### config.mk
export PLATFORM = ihp-sg13g2
export DESIGN_NAME = ff_mem_rd_stream
export DESIGN_NICKNAME = d
export VERILOG_FILES = /design/src/rtl/ff_mem_rd_stream.sv
export SDC_FILE = /design/constraint.sdc
export NUM_CORES = 1
export LEC_CHECK = 0
export BUFFER_PORTS_ARGS = -buffer_cell sg13g2_buf_2
export CAP_MARGIN = 10
export CORE_MARGIN = 20
export CORE_UTILIZATION = 35
export CTS_CLUSTER_DIAMETER = 50
export DETAILED_ROUTE_END_ITERATION = 8
export HOLD_SLACK_MARGIN = 0.1
export PLACE_DENSITY = 0.54
export SYNTH_ARGS = -nofsm -noshare
export SYNTH_HDL_FRONTEND = slang
export SYNTH_SLANG_ARGS = --single-unit
### constraint.sdc
create_clock -name clk -period 1.3 [get_ports clk]
set_input_delay 0 -clock clk [delete_from_list [all_inputs] [get_ports clk]]
set_output_delay 0 -clock clk [all_outputs]
set_load 0.05 [all_outputs]
### src/rtl/ff_mem_rd_stream.sv
// ff_mem_rd_stream
//   Read-side engine for a flip-flop memory with a combinational read port.
//   It accepts a command (start address, beat count), walks the memory ring
//   modulo DEPTH, and emits the words as a registered valid/ready stream.
//   The final beat of each command carries out_last. After that beat is
//   accepted, done pulses for one cycle.
//
// Ports
//   clk          rising-edge clock
//   rst          synchronous active-high reset
//   cmd_valid    command request
//   cmd_ready    command accept (IDLE only, low while rst is high)
//   cmd_addr     start address [AW-1:0]
//   cmd_len      beat count [AW:0], 0..2*DEPTH-1
//   mem_rd_addr  memory read address (the walking pointer)
//   mem_dout     memory read data for mem_rd_addr, same cycle
//   out_valid    output beat valid (registered)
//   out_ready    downstream accept
//   out_data     beat data (registered)
//   out_last     final beat of the command (registered)
//   done         one-cycle pulse on command completion (registered)
//
// state | meaning
// ------+---------------------------------------------------------------
// IDLE  | waiting for a command; cmd_ready high
// RUN   | loading one beat per cycle whenever the output register is free
// DRAIN | last beat loaded; waiting for the downstream to take it
module ff_mem_rd_stream #(
  parameter int DW = 8,
  parameter int AW = 4
) (
  input  logic          clk,
  input  logic          rst,
  input  logic          cmd_valid,
  output logic          cmd_ready,
  input  logic [AW-1:0] cmd_addr,
  input  logic [AW:0]   cmd_len,
  output logic [AW-1:0] mem_rd_addr,
  input  logic [DW-1:0] mem_dout,
  output logic          out_valid,
  input  logic          out_ready,
  output logic [DW-1:0] out_data,
  output logic          out_last,
  output logic          done
);

  typedef enum logic [1:0] {
    S_IDLE  = 2'd0,
    S_RUN   = 2'd1,
    S_DRAIN = 2'd2
  } state_t;

  localparam logic [AW:0] LEN_ONE = {{AW{1'b0}}, 1'b1};

  state_t        state;
  logic [AW-1:0] ptr;
  logic [AW:0]   remaining;
  logic          load;

  // The output register may take a new beat when it is empty or being drained.
  assign load        = !out_valid || out_ready;
  // Gated by rst so no command can be accepted during the reset edge.
  assign cmd_ready   = (state == S_IDLE) && !rst;
  assign mem_rd_addr = ptr;

  always_ff @(posedge clk) begin
    if (rst) begin
      state     <= S_IDLE;
      ptr       <= '0;
      remaining <= '0;
      out_valid <= 1'b0;
      out_data  <= '0;
      out_last  <= 1'b0;
      done      <= 1'b0;
    end else begin
      done <= 1'b0;
      case (state)
        S_IDLE: begin
          if (cmd_valid) begin
            ptr       <= cmd_addr;
            remaining <= cmd_len;
            if (cmd_len == '0) begin
              done <= 1'b1;
            end else begin
              state <= S_RUN;
            end
          end
        end
        S_RUN: begin
          if (load) begin
            // mem_dout is sampled at this edge. A memory write on the same
            // edge has not landed yet, so the pre-write word is captured.
            out_data  <= mem_dout;
            out_valid <= 1'b1;
            out_last  <= (remaining == LEN_ONE);
            ptr       <= ptr + 1'b1;
            remaining <= remaining - LEN_ONE;
            if (remaining == LEN_ONE) begin
              state <= S_DRAIN;
            end
          end
        end
        S_DRAIN: begin
          if (out_valid && out_ready) begin
            out_valid <= 1'b0;
            out_last  <= 1'b0;
            done      <= 1'b1;
            state     <= S_IDLE;
          end
        end
        default: begin
          state <= S_IDLE;
        end
      endcase
    end
  end

endmodule

* After elaboration in Yosys (flattened, before gate mapping)
Index checks and enable logic that the tools add are counted.
** Operators by class
- Muxes and demuxes :: 21
- Reductions and logical operators :: 13
- $add $sub $neg :: 2
- Equal/unequal tests :: 8
** Operators with widths (count)
- 2-bit two-way mux :: 5
- 5-bit two-way mux :: 2
- 2-bit != test, second input constant :: 5
- 5-bit case mux with 2 select lines :: 1
- 4-bit two-way mux :: 2
- 4-bit case mux with 2 select lines :: 1
- 1-bit two-way mux :: 6
- 1-bit case mux with 2 select lines :: 3
- 2-bit case mux with 3 select lines :: 1
- 3-bit AND reduction :: 2
- 5-bit by 1-bit equality test with 1-bit output, second input constant :: 1
- 5-bit zero test :: 1
- 5-bit AND reduction :: 1
- 5-bit by 1-bit subtractor with 5-bit output, second input constant :: 1
- 4-bit by 1-bit adder with 4-bit output, second input constant :: 1
- 2-bit nonzero test :: 2
- 2-bit by 1-bit equality test with 1-bit output, second input constant :: 1
- 2-bit equality test, second input constant :: 1
- 1-bit logical AND :: 2
- 1-bit zero test :: 2
- 2-bit zero test :: 1
- 2-bit AND reduction :: 1
- 1-bit logical OR :: 1
** Storage, ports and cells
- Logic and storage cells :: 51
- Input port bits :: 21
- Output and inout bits :: 16
- Flip-flop bits (word level) :: 22

* Longest topological paths before layout
Gate-level depths: netlist (run 1).
- Word-level depth :: 4
- Gate-level depth with buffers :: 7
- Depth with buffers taken out :: 4

* Worst setup path after synthesis (run 1)
No wires, ideal clock.
- Path kind :: register -> register
- Start point :: register out_valid
- End point :: register ptr[0], in the netlist mem_rd_addr[0]
- Required time :: 1162 ps
- Path slack :: 315 ps
- Cell stages (with the launch flop) :: 5
- Path buffers :: 1
- Period minus slack after synthesis :: 985 ps
- Data arrival time :: 846 ps
- Library setup time :: 138 ps
- Path through :: dfrbpq_1 -> nand3b_1 -> and3_1 -> buf_2 -> a221oi_1
** On the way
- Word-level cells in the longest chain between the ends :: 4
** Ends and longest elaborated chain
- start: declaration :: line 40 : output logic out_valid,
- start signal: assignment :: line 71 : out_valid <= 1'b0;
- start signal: assignment :: line 94 : out_valid <= 1'b1;
- start signal: assignment :: line 105 : out_valid <= 1'b0;
- 1-bit zero test :: line 61 : assign load = !out_valid || out_ready;
- 1-bit logical OR :: line 61
- 2-bit != test (no source line)
- 3-bit AND reduction (no source line)
- end signal: assignment :: line 80 : ptr <= cmd_addr;
- end signal: assignment :: line 96 : ptr <= ptr + 1'b1;
- end: declaration :: line 56 : logic [AW-1:0] ptr;
Every way passes these cells.
A chain may end at the register's enable or synchronous reset.

* Worst setup path after layout (run 1)
- Start point :: register state[0]
- End point :: register remaining[4]
** On the way
- Word-level cells in the longest chain between the ends :: 3
- Elaborated cells on any way between the ends :: 7
- Classes of those cells :: eq/ne: 3; mux: 1; reduce/logical: 3
** Ends and longest elaborated chain
- start: declaration :: line 55 : state_t state;
- start signal: assignment :: line 68 : state <= S_IDLE;
- start signal: assignment :: line 85 : state <= S_RUN;
- start signal: assignment :: line 99 : state <= S_DRAIN;
- 2-bit by 1-bit equality test with 1-bit output / 2-bit zero test (equally long branches) :: line 77 : case (state)
- 2-bit != test (no source line) / 2-bit nonzero test (equally long branches)
- 3-bit AND reduction (no source line)
- end signal: assignment :: line 81 : remaining <= cmd_len;
- end signal: assignment :: line 97 : remaining <= remaining - LEN_ONE;
- end: declaration :: line 57 : logic [AW:0] remaining;
Parallel ways exist; a longest one is shown, timed or not.

==> key figures, run 1 <==
Synthesis
  – Post-synthesis sequential area ratio: 0.476
  – Top FF cell, synth: dfrbpq_1
  – Synth area leaders: dfrbpq_1 (48%), a21oi_1 (7.6%), nand2_1 (7.0%), o21ai_1 (6.0%), a221oi_1 (4.5%)
  – Top cell type's share of synthesized area: 0.476
  – Count of different cell masters after synthesis: 32
  – Yosys top cell by area: dfrbpq_1
  – Synth Cell Area: 2270 µm²
  – Synth top cells by count: dfrbpq_1 (22), nand2_1 (22), a21oi_1 (19), o21ai_1 (15)
  – Yosys reg bits: 22
  – Mean Syn Cell Area: 16.0 µm²
  – Ys Warns: 1
  – Cells after Synth: approximately 140

Setup path
  – WP data arrival: ~1200 ps
  – Kind of end point of the critical path: flop
  – Reg2Reg Depth: 6
  – Ordered list of cells on the worst path: buf_1, nor2b_2, buf_1, nand3_1, a21o_1, a21oi_1
  – Max FO, Critical Path: 7
  – CP startpoint kind: flop
  – Max stage delay on crit path: between 200 and 250 ps
  – Cell mode on critical path: buf_1
  – WP data required: 1370 ps
  – Worst R2R End: remaining[4]
  – Worst r2r src: state[0]
  – Setup slack, reg-to-reg: about 180 ps
  – Critical path class: flop to flop
  – CP max-delay cell: dfrbpq_1

STA
  – Rel. slew slack: 0.893
  – Max-slew violations: 0
  – Final Cycle Share: 0.860
  – Setup TNS: 0 ps
  – Final hold slack: between 300 and 400 ps
  – Min cycle time layout: 1120 ps
  – Slew @ Worst Pin: roughly 270 ps
  – Final Setup Violations: 0
  – Fmax: about 890 MHz
  – Max-fanout violation count: 0
  – Final Hold Vio Count: 0
  – Final WS setup: between 150 and 200 ps
  – Skew final: approximately 8.0 ps
  – Unrepaired setup endpoints after global routing: false

Drt
  – DRC errors left: 0
  – ANT nets after route: 0
  – First-pass detailed-route iteration total: 3
  – DR iter-0 viols: 109
  – Vias: roughly 1200
  – Routed WL: roughly 5000 µm
  – Drt wl/cell: between 20 and 25 µm
  – DR vias/cell: around 5.3

Place
  – Setup slack at placement: approximately 220 ps
  – RD Place Congestion: between 0.5 and 0.6
  – # port buffers: 36
  – DP Area: 2680 µm²
  – DP Cell Count: 201
  – Post-detail-place hpwl: 3850 µm

Min path
  – Hold Crit Start: out_data[2]
  – Hold Crit Endpoint: out_data[2]
  – Hold WC Path Type: flop to flop
  – Hold path cells: 2

Global route
  – Grt ovf: 0
  – Total GRT Usage: 0.0492
  – Initial antenna violation count: 0
  – Vias in the first global route: ~1300
  – Largest net degree at the start of global routing: 9
  – Global-route wire length before repair: 7840 µm

Floorplanning
  – # Taps: 0
  – Die height: between 100 and 150 µm
  – Ports: 37
  – Row Count: 20
  – Core ar.: a little over 6000 µm²
  – Initial Util: 0.374
  – Die Span X: ~120 µm
  – Die Area: ~15000 µm²

Job
  – Max_cap viols: 0

Clock tree
  – Bufs on Longest Clock Path: 2
  – CTS tree: done
  – Post-CTS Resized: 0
  – Clock slew at reported path FFs: approximately 50 ps
  – CTS Buf Count: 5
  – Clock root cell: buf_4
  – H-tree Lvls: 2
  – Clock Latency Late Sink: approximately 200 ps
  – CTS Sinks: 22

Finish
  – Fraction of layout cells with a size suffix above 1: 0.215
  – Diodes inserted: 0
  – Final Non-Filler Cells: roughly 230
  – Fill count: around 370
  – Final design utilization: 0.510
  – Fin nets: 249
  – Area delta synth->final: 36.3%
  – Final instance area: about 3000 µm²

Power and ir drop
  – Leak Pwr: between 200 and 250 nW
  – Tot Pwr: around 1.8 mW
  – Cell Pwr Density: a little under 600 nW/µm²
  – VDD IR max: a little under 0.006 V

Status
  – Status: finished clean
[what timing repair did]
action | 4_1_cts | 5_1_grt
setup buffers | 0 | 0
hold buffers | 20 | 0
hold endpoints to repair | 21 | 0
[sequential cells by signal (all words and copies together), names as in the netlist]
| name | count |
|---|---|
| out_last | 1 |
| state | 2 |
| done | 1 |
| remaining | 5 |
| out_valid | 1 |
| mem_rd_addr | 4 |
| out_data | 8 |
[placed cells by master, fill, tap and decap left out, types with 2 or more instances in the layout]
master         synthesis  layout
a21o_1                 2       2
a21oi_1               19      19
a221oi_1               7       7
and2_1                 2       2
buf_1                  3      10
buf_2                  1      36
buf_4                  1       5
dfrbpq_1              22      22
dlygate4sd3_1          0      20
inv_1                  7       9
nand2_1               22      22
nand2_2                2       2
nand2b_1               2       2
nand3_1                7       7
nand3b_1               2       2
nand4_1                2       2
nor2_1                 5       5
nor3_1                 2       2
nor3_2                 2       2
o21ai_1               15      15
or2_1                  4       4
tiehi                  1      22
[final cells by class]
cell class	count	area (µm²)	area share
flip-flops and latches	22	1080	0.349
tie cells	22	160	0.0517
clock inverters	2	10.9	0.00352
repair buffers	66	726	0.235
multi-input cells	103	998	0.323
inverters	8	45.4	0.0147
clock buffers	5	72.6	0.0235
[power breakdown]
group,switching [mW],internal (mW)
combinational,0.280,0.173
sequential,0.0455,1.02
clock,0.157,0.147
total,0.483,1.34
[worst max-delay path, delay by kind of cell (launching register included)]
| kind | cells | cell delay, ps |
|---|---|---|
| compound gates | 2 | 200 |
| buf+inv | 2 | 310 |
| simple gates | 2 | 270 |
| flops | 1 | 210 |
[cells by family after synthesis]
kind of cell	Yosys count	share of synthesized area
buffers and inverters	16	0.0809
AND/OR/NAND/NOR	58	0.235
flip-flops	22	0.476
multiplexers	1	0.00801
other	1	0.00320
AO/OA/AOI/OAI	44	0.197
[worst max-delay path by stage]
| stage | start | cells past startpoint | slack, ps | to |
|---|---|---|---|---|
| floorplan | out_valid | 4 | 320 | mem_rd_addr[0] |
| global placement | out_valid | 5 | 240 | mem_rd_addr[0] |
| detailed placement | state[0] | 6 | 220 | remaining[4] |
| CTS | state[0] | 6 | 200 | remaining[4] |
| global route | state[0] | 6 | 100 | out_data[5] |
| finish | state[0] | 6 | 180 | remaining[4] |
[routing by layer]
metal | routed length (µm) | part of all wire | vias to the layer above | GRT usage
Metal1 | - | - | 666 | -
Metal2 | 2650 | 0.54 | 522 | 0.125
Metal4 | 50 | 0.010 | 0 | 0
Metal3 | 2170 | 0.45 | 13 | 0.0776
Metal5 | 0 | 0 | - | 0
No activity file was read; power rests on OpenSTA's default activity.
==> run 2: changes to the inputs <==
RECOVER_POWER = 100   (was default)
==> key figures, run 2 (synthesis gave the netlist of run 1 again) <==
Setup path
  – Setup slack, reg-to-reg: 180 ps
  – WP data arrival: 1190 ps
  – Critical path class: input pin to flop
  – CP startpoint kind: input pin
  – Max FO, Critical Path: 7
  – Worst R2R End: done
  – CP max-delay cell: dlygate4sd3_1
  – Cell mode on critical path: buf_1
  – Reg2Reg Depth: 5
  – Ordered list of cells on the worst path: dlygate4sd3_1, buf_1, or2_1, and3_1, buf_1, o21ai_1, a221oi_1
  – Kind of end point of the critical path: flop
  – Max stage delay on crit path: between 300 and 400 ps
  – WP data required: 1360 ps
  – Worst r2r src: state[0]

STA
  – Rel. slew slack: 0.892
  – Max-fanout violation count: 0
  – Slew @ Worst Pin: between 200 and 300 ps
  – Final Setup Violations: 0
  – Final hold slack: roughly 300 ps
  – Final WS setup: roughly 170 ps
  – Min cycle time layout: approximately 1100 ps
  – Setup TNS: 0 ps
  – Final Hold Vio Count: 0
  – Skew final: approximately 8 ps
  – Final Cycle Share: 0.867
  – Fmax: 887 MHz
  – Unrepaired setup endpoints after global routing: false
  – Max-slew violations: 0

Place
  – Post-detail-place hpwl: slightly below 4000 µm
  – DP Cell Count: roughly 200
  – Setup slack at placement: 224 ps
  – # port buffers: 36
  – RD Place Congestion: between 0.5 and 0.6

Clock tree
  – CTS Hold Buffers Added: 20
  – Bufs on Longest Clock Path: 2
  – Post-CTS Setup Bufs: 0
  – CTS Buf Count: 5
  – CTS tree: done
  – CTS Sinks: 22
  – H-tree Lvls: 2
  – Clock Latency Late Sink: around 200 ps
  – Clock slew at reported path FFs: approximately 50 ps
  – Post-CTS Resized: 0
  – Clock root cell: buf_4

Global route
  – Total GRT Usage: 0.0492
  – Grt ovf: 0
  – Initial antenna violation count: 0
  – Largest net degree at the start of global routing: 9
  – Global-route wire length before repair: just under 8000 µm
  – Vias in the first global route: 1296

Finish
  – Biggest register: out_data
  – Most frequent cells in the layout: buf_1 (28), nand2_1 (23), dfrbpq_1 (22), tiehi (22), dlygate4sd3_1 (20)
  – Fill count: between 300 and 400
  – Diodes inserted: 0
  – Fraction of layout cells with a size suffix above 1: 0.123
  – Flip-flop count of the largest register after layout: 8
  – Area delta synth->final: 34.2%
  – Final Non-Filler Cells: about 230
  – Fin nets: around 250
  – Most common cell after layout, fill and taps aside: buf_1

Power and ir drop
  – Cell Pwr Density: between 500 and 600 nW/µm²
  – Leak Pwr: approximately 200 nW
  – VDD IR max: between 0.006 and 0.007 V

Min path
  – Hold Crit Start: out_data[2]
  – Hold path cells: 2
  – Hold Crit Endpoint: out_data[2]
  – Hold WC Path Type: flop to flop

Drt
  – Drt wl/cell: 21.3 µm
  – Vias: about 1200
  – DR iter-0 viols: between 90 and 100
  – Routed WL: between 4000 and 5000 µm
  – First-pass detailed-route iteration total: 4
  – ANT nets after route: 0
  – DRC errors left: 0
  – DR vias/cell: about 5.3

Floorplanning
  – Die height: 120 µm
  – Core ar.: roughly 6100 µm²
  – Row Count: 20
  – Die Area: between 10000 and 15000 µm²
  – # Taps: 0
  – Ports: 37
  – Die Span X: between 100 and 150 µm
  – Initial Util: 0.374

Status
  – Status: finished clean

Job
  – Max_cap viols: 0
## run 2: worst max-delay path by stage
stage	endpoint	start
after detailed placement	remaining[4]	state[0]
after global routing	done	state[0]
final	mem_rd_addr[0]	cmd_valid
after global placement	mem_rd_addr[0]	out_valid
after floorplan	mem_rd_addr[0]	out_valid
after CTS	remaining[4]	state[0]
## run 2: final cells by class
| cell class | count | area [µm²] | share of cell area |
|---|---|---|---|
| clock buffers | 5 | 72.6 | 0.0239 |
| clock inverters | 2 | 10.9 | 0.00358 |
| inverters | 8 | 45.4 | 0.0149 |
| multi-input cells | 103 | 982 | 0.323 |
| flip-flops and latches | 22 | 1080 | 0.354 |
| tie cells | 22 | 160 | 0.0525 |
| repair buffers | 66 | 693 | 0.228 |
## run 2: routing by layer
layer | up-vias | share of wire | GRT usage | wire [µm]
Metal3 | 12 | 0.45 | 0.0776 | 2210
Metal5 | - | 0 | 0 | 0
Metal2 | 529 | 0.53 | 0.125 | 2600
Metal1 | 667 | - | - | -
Metal4 | 0 | 0.011 | 0 | 54
## run 2: worst max-delay path, delay by kind of cell
kind,cells,cell delay [ps]
AOI/OAI and AO/OA,2,220
and+or+nand+nor,2,330
buffers and inverters,3,650
## run 2: report_power, final
part / switching (mW) / internal (mW)
logic: 0.278 / 0.159
clock network: 0.158 / 0.147
registers: 0.0442 / 1.02
## run 2: per-stage QoR
| step | cell area [µm²] | total power [mW] | utilization |
|---|---|---|---|
| floorplan | 2420 | 1.39 | - |
| global placement | 2680 | 1.49 | 0.442 |
| detailed placement | 2680 | 1.49 | 0.442 |
| CTS | 3090 | 1.83 | 0.510 |
| global route | 3040 | 1.89 | 0.502 |
| finish | 3040 | 1.81 | 0.502 |
==> run 3: changes to the inputs <==
clock period = 1.07 ns   (was 1.3 ns; I/O delays follow)
==> key figures, run 3 (synthesis gave the netlist of run 1 again) <==
Floorplanning
  – Die height: 120 µm
  – Die Area: ~15000 µm²
  – Ports: 37
  – Row Count: 20
  – Core ar.: between 6000 and 7000 µm²
  – # Taps: 0
  – Die Span X: around 120 µm
  – Initial Util: 0.374

Drt
  – DR vias/cell: between 5 and 6
  – First-pass detailed-route iteration total: 4
  – DR iter-0 viols: 46
  – DRC errors left: 0
  – Routed WL: 4790 µm
  – Drt wl/cell: slightly above 20 µm
  – ANT nets after route: 0
  – Vias: roughly 1200

Place
  – DP Cell Count: a little over 200
  – Post-detail-place hpwl: a little under 4000 µm
  – RD Place Congestion: just over 0.5
  – DP Area: between 2000 and 3000 µm²
  – # port buffers: 36

Finish
  – Area delta synth->final: 37.4%
  – Most frequent cells in the layout: buf_1 (31), buf_2 (23), nand2_1 (22), dfrbpq_1 (22), tiehi (22)
  – Flip-flop count of the largest register after layout: 8
  – Final Non-Filler Cells: between 200 and 250
  – Biggest register: out_data
  – Most common cell after layout, fill and taps aside: buf_1
  – Fraction of layout cells with a size suffix above 1: 0.162
  – Diodes inserted: 0
  – Final design utilization: 0.514
  – Final instance area: 3110 µm²
  – Fin nets: ~260

Global route
  – Largest net degree at the start of global routing: 9
  – Global-route wire length before repair: ~7700 µm
  – Vias in the first global route: approximately 1300
  – Total GRT Usage: 0.0480
  – Initial antenna violation count: 0
  – Grt ovf: 0

Min path
  – Hold path cells: 4
  – Hold Crit Endpoint: mem_rd_addr[2]
  – Hold WC Path Type: input pin to flop
  – Hold Crit Start: cmd_addr[2]

Setup path
  – WP data required: 1130 ps
  – Ordered list of cells on the worst path: nor2b_2, and2_2, buf_2, nand2_1, a21oi_1
  – CP max-delay cell: dfrbpq_1
  – Critical path class: flop to flop
  – Max FO, Critical Path: 8
  – Worst Path Buf+Inv: 1
  – Crit path max-delay family: simple AND/OR/NAND/NOR gates
  – Worst r2r src: state[0]
  – CP startpoint kind: flop
  – WP data arrival: approximately 1100 ps
  – Max stage delay on crit path: ~250 ps
  – Worst Setup SP: state[0]
  – Reg2Reg Depth: 5
  – Worst R2R End: out_data[3]
  – Kind of end point of the critical path: flop
  – Setup slack, reg-to-reg: roughly 82 ps

STA
  – Skew final: about 8.4 ps
  – Setup TNS: 0 ps
  – Fmax: 1010 MHz
  – Max-slew violations: 0
  – Rel. slew slack: 0.910
  – Final Hold Vio Count: 0
  – Final Setup Violations: 0
  – Max-fanout violation count: 0
  – Min cycle time layout: slightly below 1000 ps
  – Slew @ Worst Pin: between 200 and 250 ps
  – Final Cycle Share: 0.923

Clock tree
  – Bufs on Longest Clock Path: 2
  – CTS Buf Count: 5
  – Clock slew at reported path FFs: approximately 50 ps
  – CTS tree: done
  – Clock Latency Late Sink: about 190 ps
  – CTS Sinks: 22
  – Clock root cell: buf_4
  – H-tree Lvls: 2

Status
  – Status: finished clean

Job
  – Max_cap viols: 0

Power and ir drop
  – Leak Pwr: roughly 200 nW
  – Cell Pwr Density: approximately 710 nW/µm²
  – VDD IR max: about 0.0070 V
==> run 3: through the flow <==
stage / hold WS, ps / total power, mW / setup WS [ps]
finish: 117 / 2.21 / 82.4
global route: 137 / 2.33 / -0.329
CTS: 111 / 2.25 / 26.2
detailed placement: 176 / 1.83 / 36.6
global placement: 171 / 1.82 / 76.4
floorplan: 106 / 1.69 / 85.3
==> run 3: area by class of cell <==
type | instances | area (µm²)
Clock inverter | 2 | 10.9
Multi-Input combinational cell | 103 | 1000
Clock buffer | 5 | 72.6
Sequential cell | 22 | 1080
Timing Repair Buffer | 73 | 744
Fill cell | 375 | 2950
Inverter | 8 | 45.4
Tie cell | 22 | 160
==> run 3: worst max path at each step <==
stage | end | slack (ps) | cells past startpoint
2_1_floorplan | mem_rd_addr[0] | 90 | 4
5_1_grt | out_data[1] | -0.3 | 5
3_5_place_dp | mem_rd_addr[2] | 40 | 4
6_report | out_data[3] | 80 | 5
3_3_place_gp | mem_rd_addr[1] | 80 | 4
4_1_cts | mem_rd_addr[2] | 30 | 4
==> run 3: routing by layer <==
metal	part of all wire	global-route usage	wire, µm
Metal5	0	0	0
Metal4	0.014	0	66
Metal3	0.44	0.0771	2090
Metal2	0.55	0.120	2640
==> run 3: tightest hold or removal path: cells and delay by family <==
kind            cells  cell delay (ps)
compound gates      2              120
buf+inv             1               60
simple gates        1              100
==> run 3: what timing repair did <==
action,in CTS,in global routing
endpoints found under the setup margin,0,12
hold buffers,19,0
endpoints found under the hold margin,19,0
gates resized for setup,0,2
setup buffers,0,2
==> run 3: where the power goes <==
group | internal, mW | switching [mW] | total, mW
sequential | 1.24 | 0.0566 | 1.30
clock | 0.178 | 0.187 | 0.366
combinational | 0.211 | 0.336 | 0.547
total | 1.63 | 0.580 | 2.21
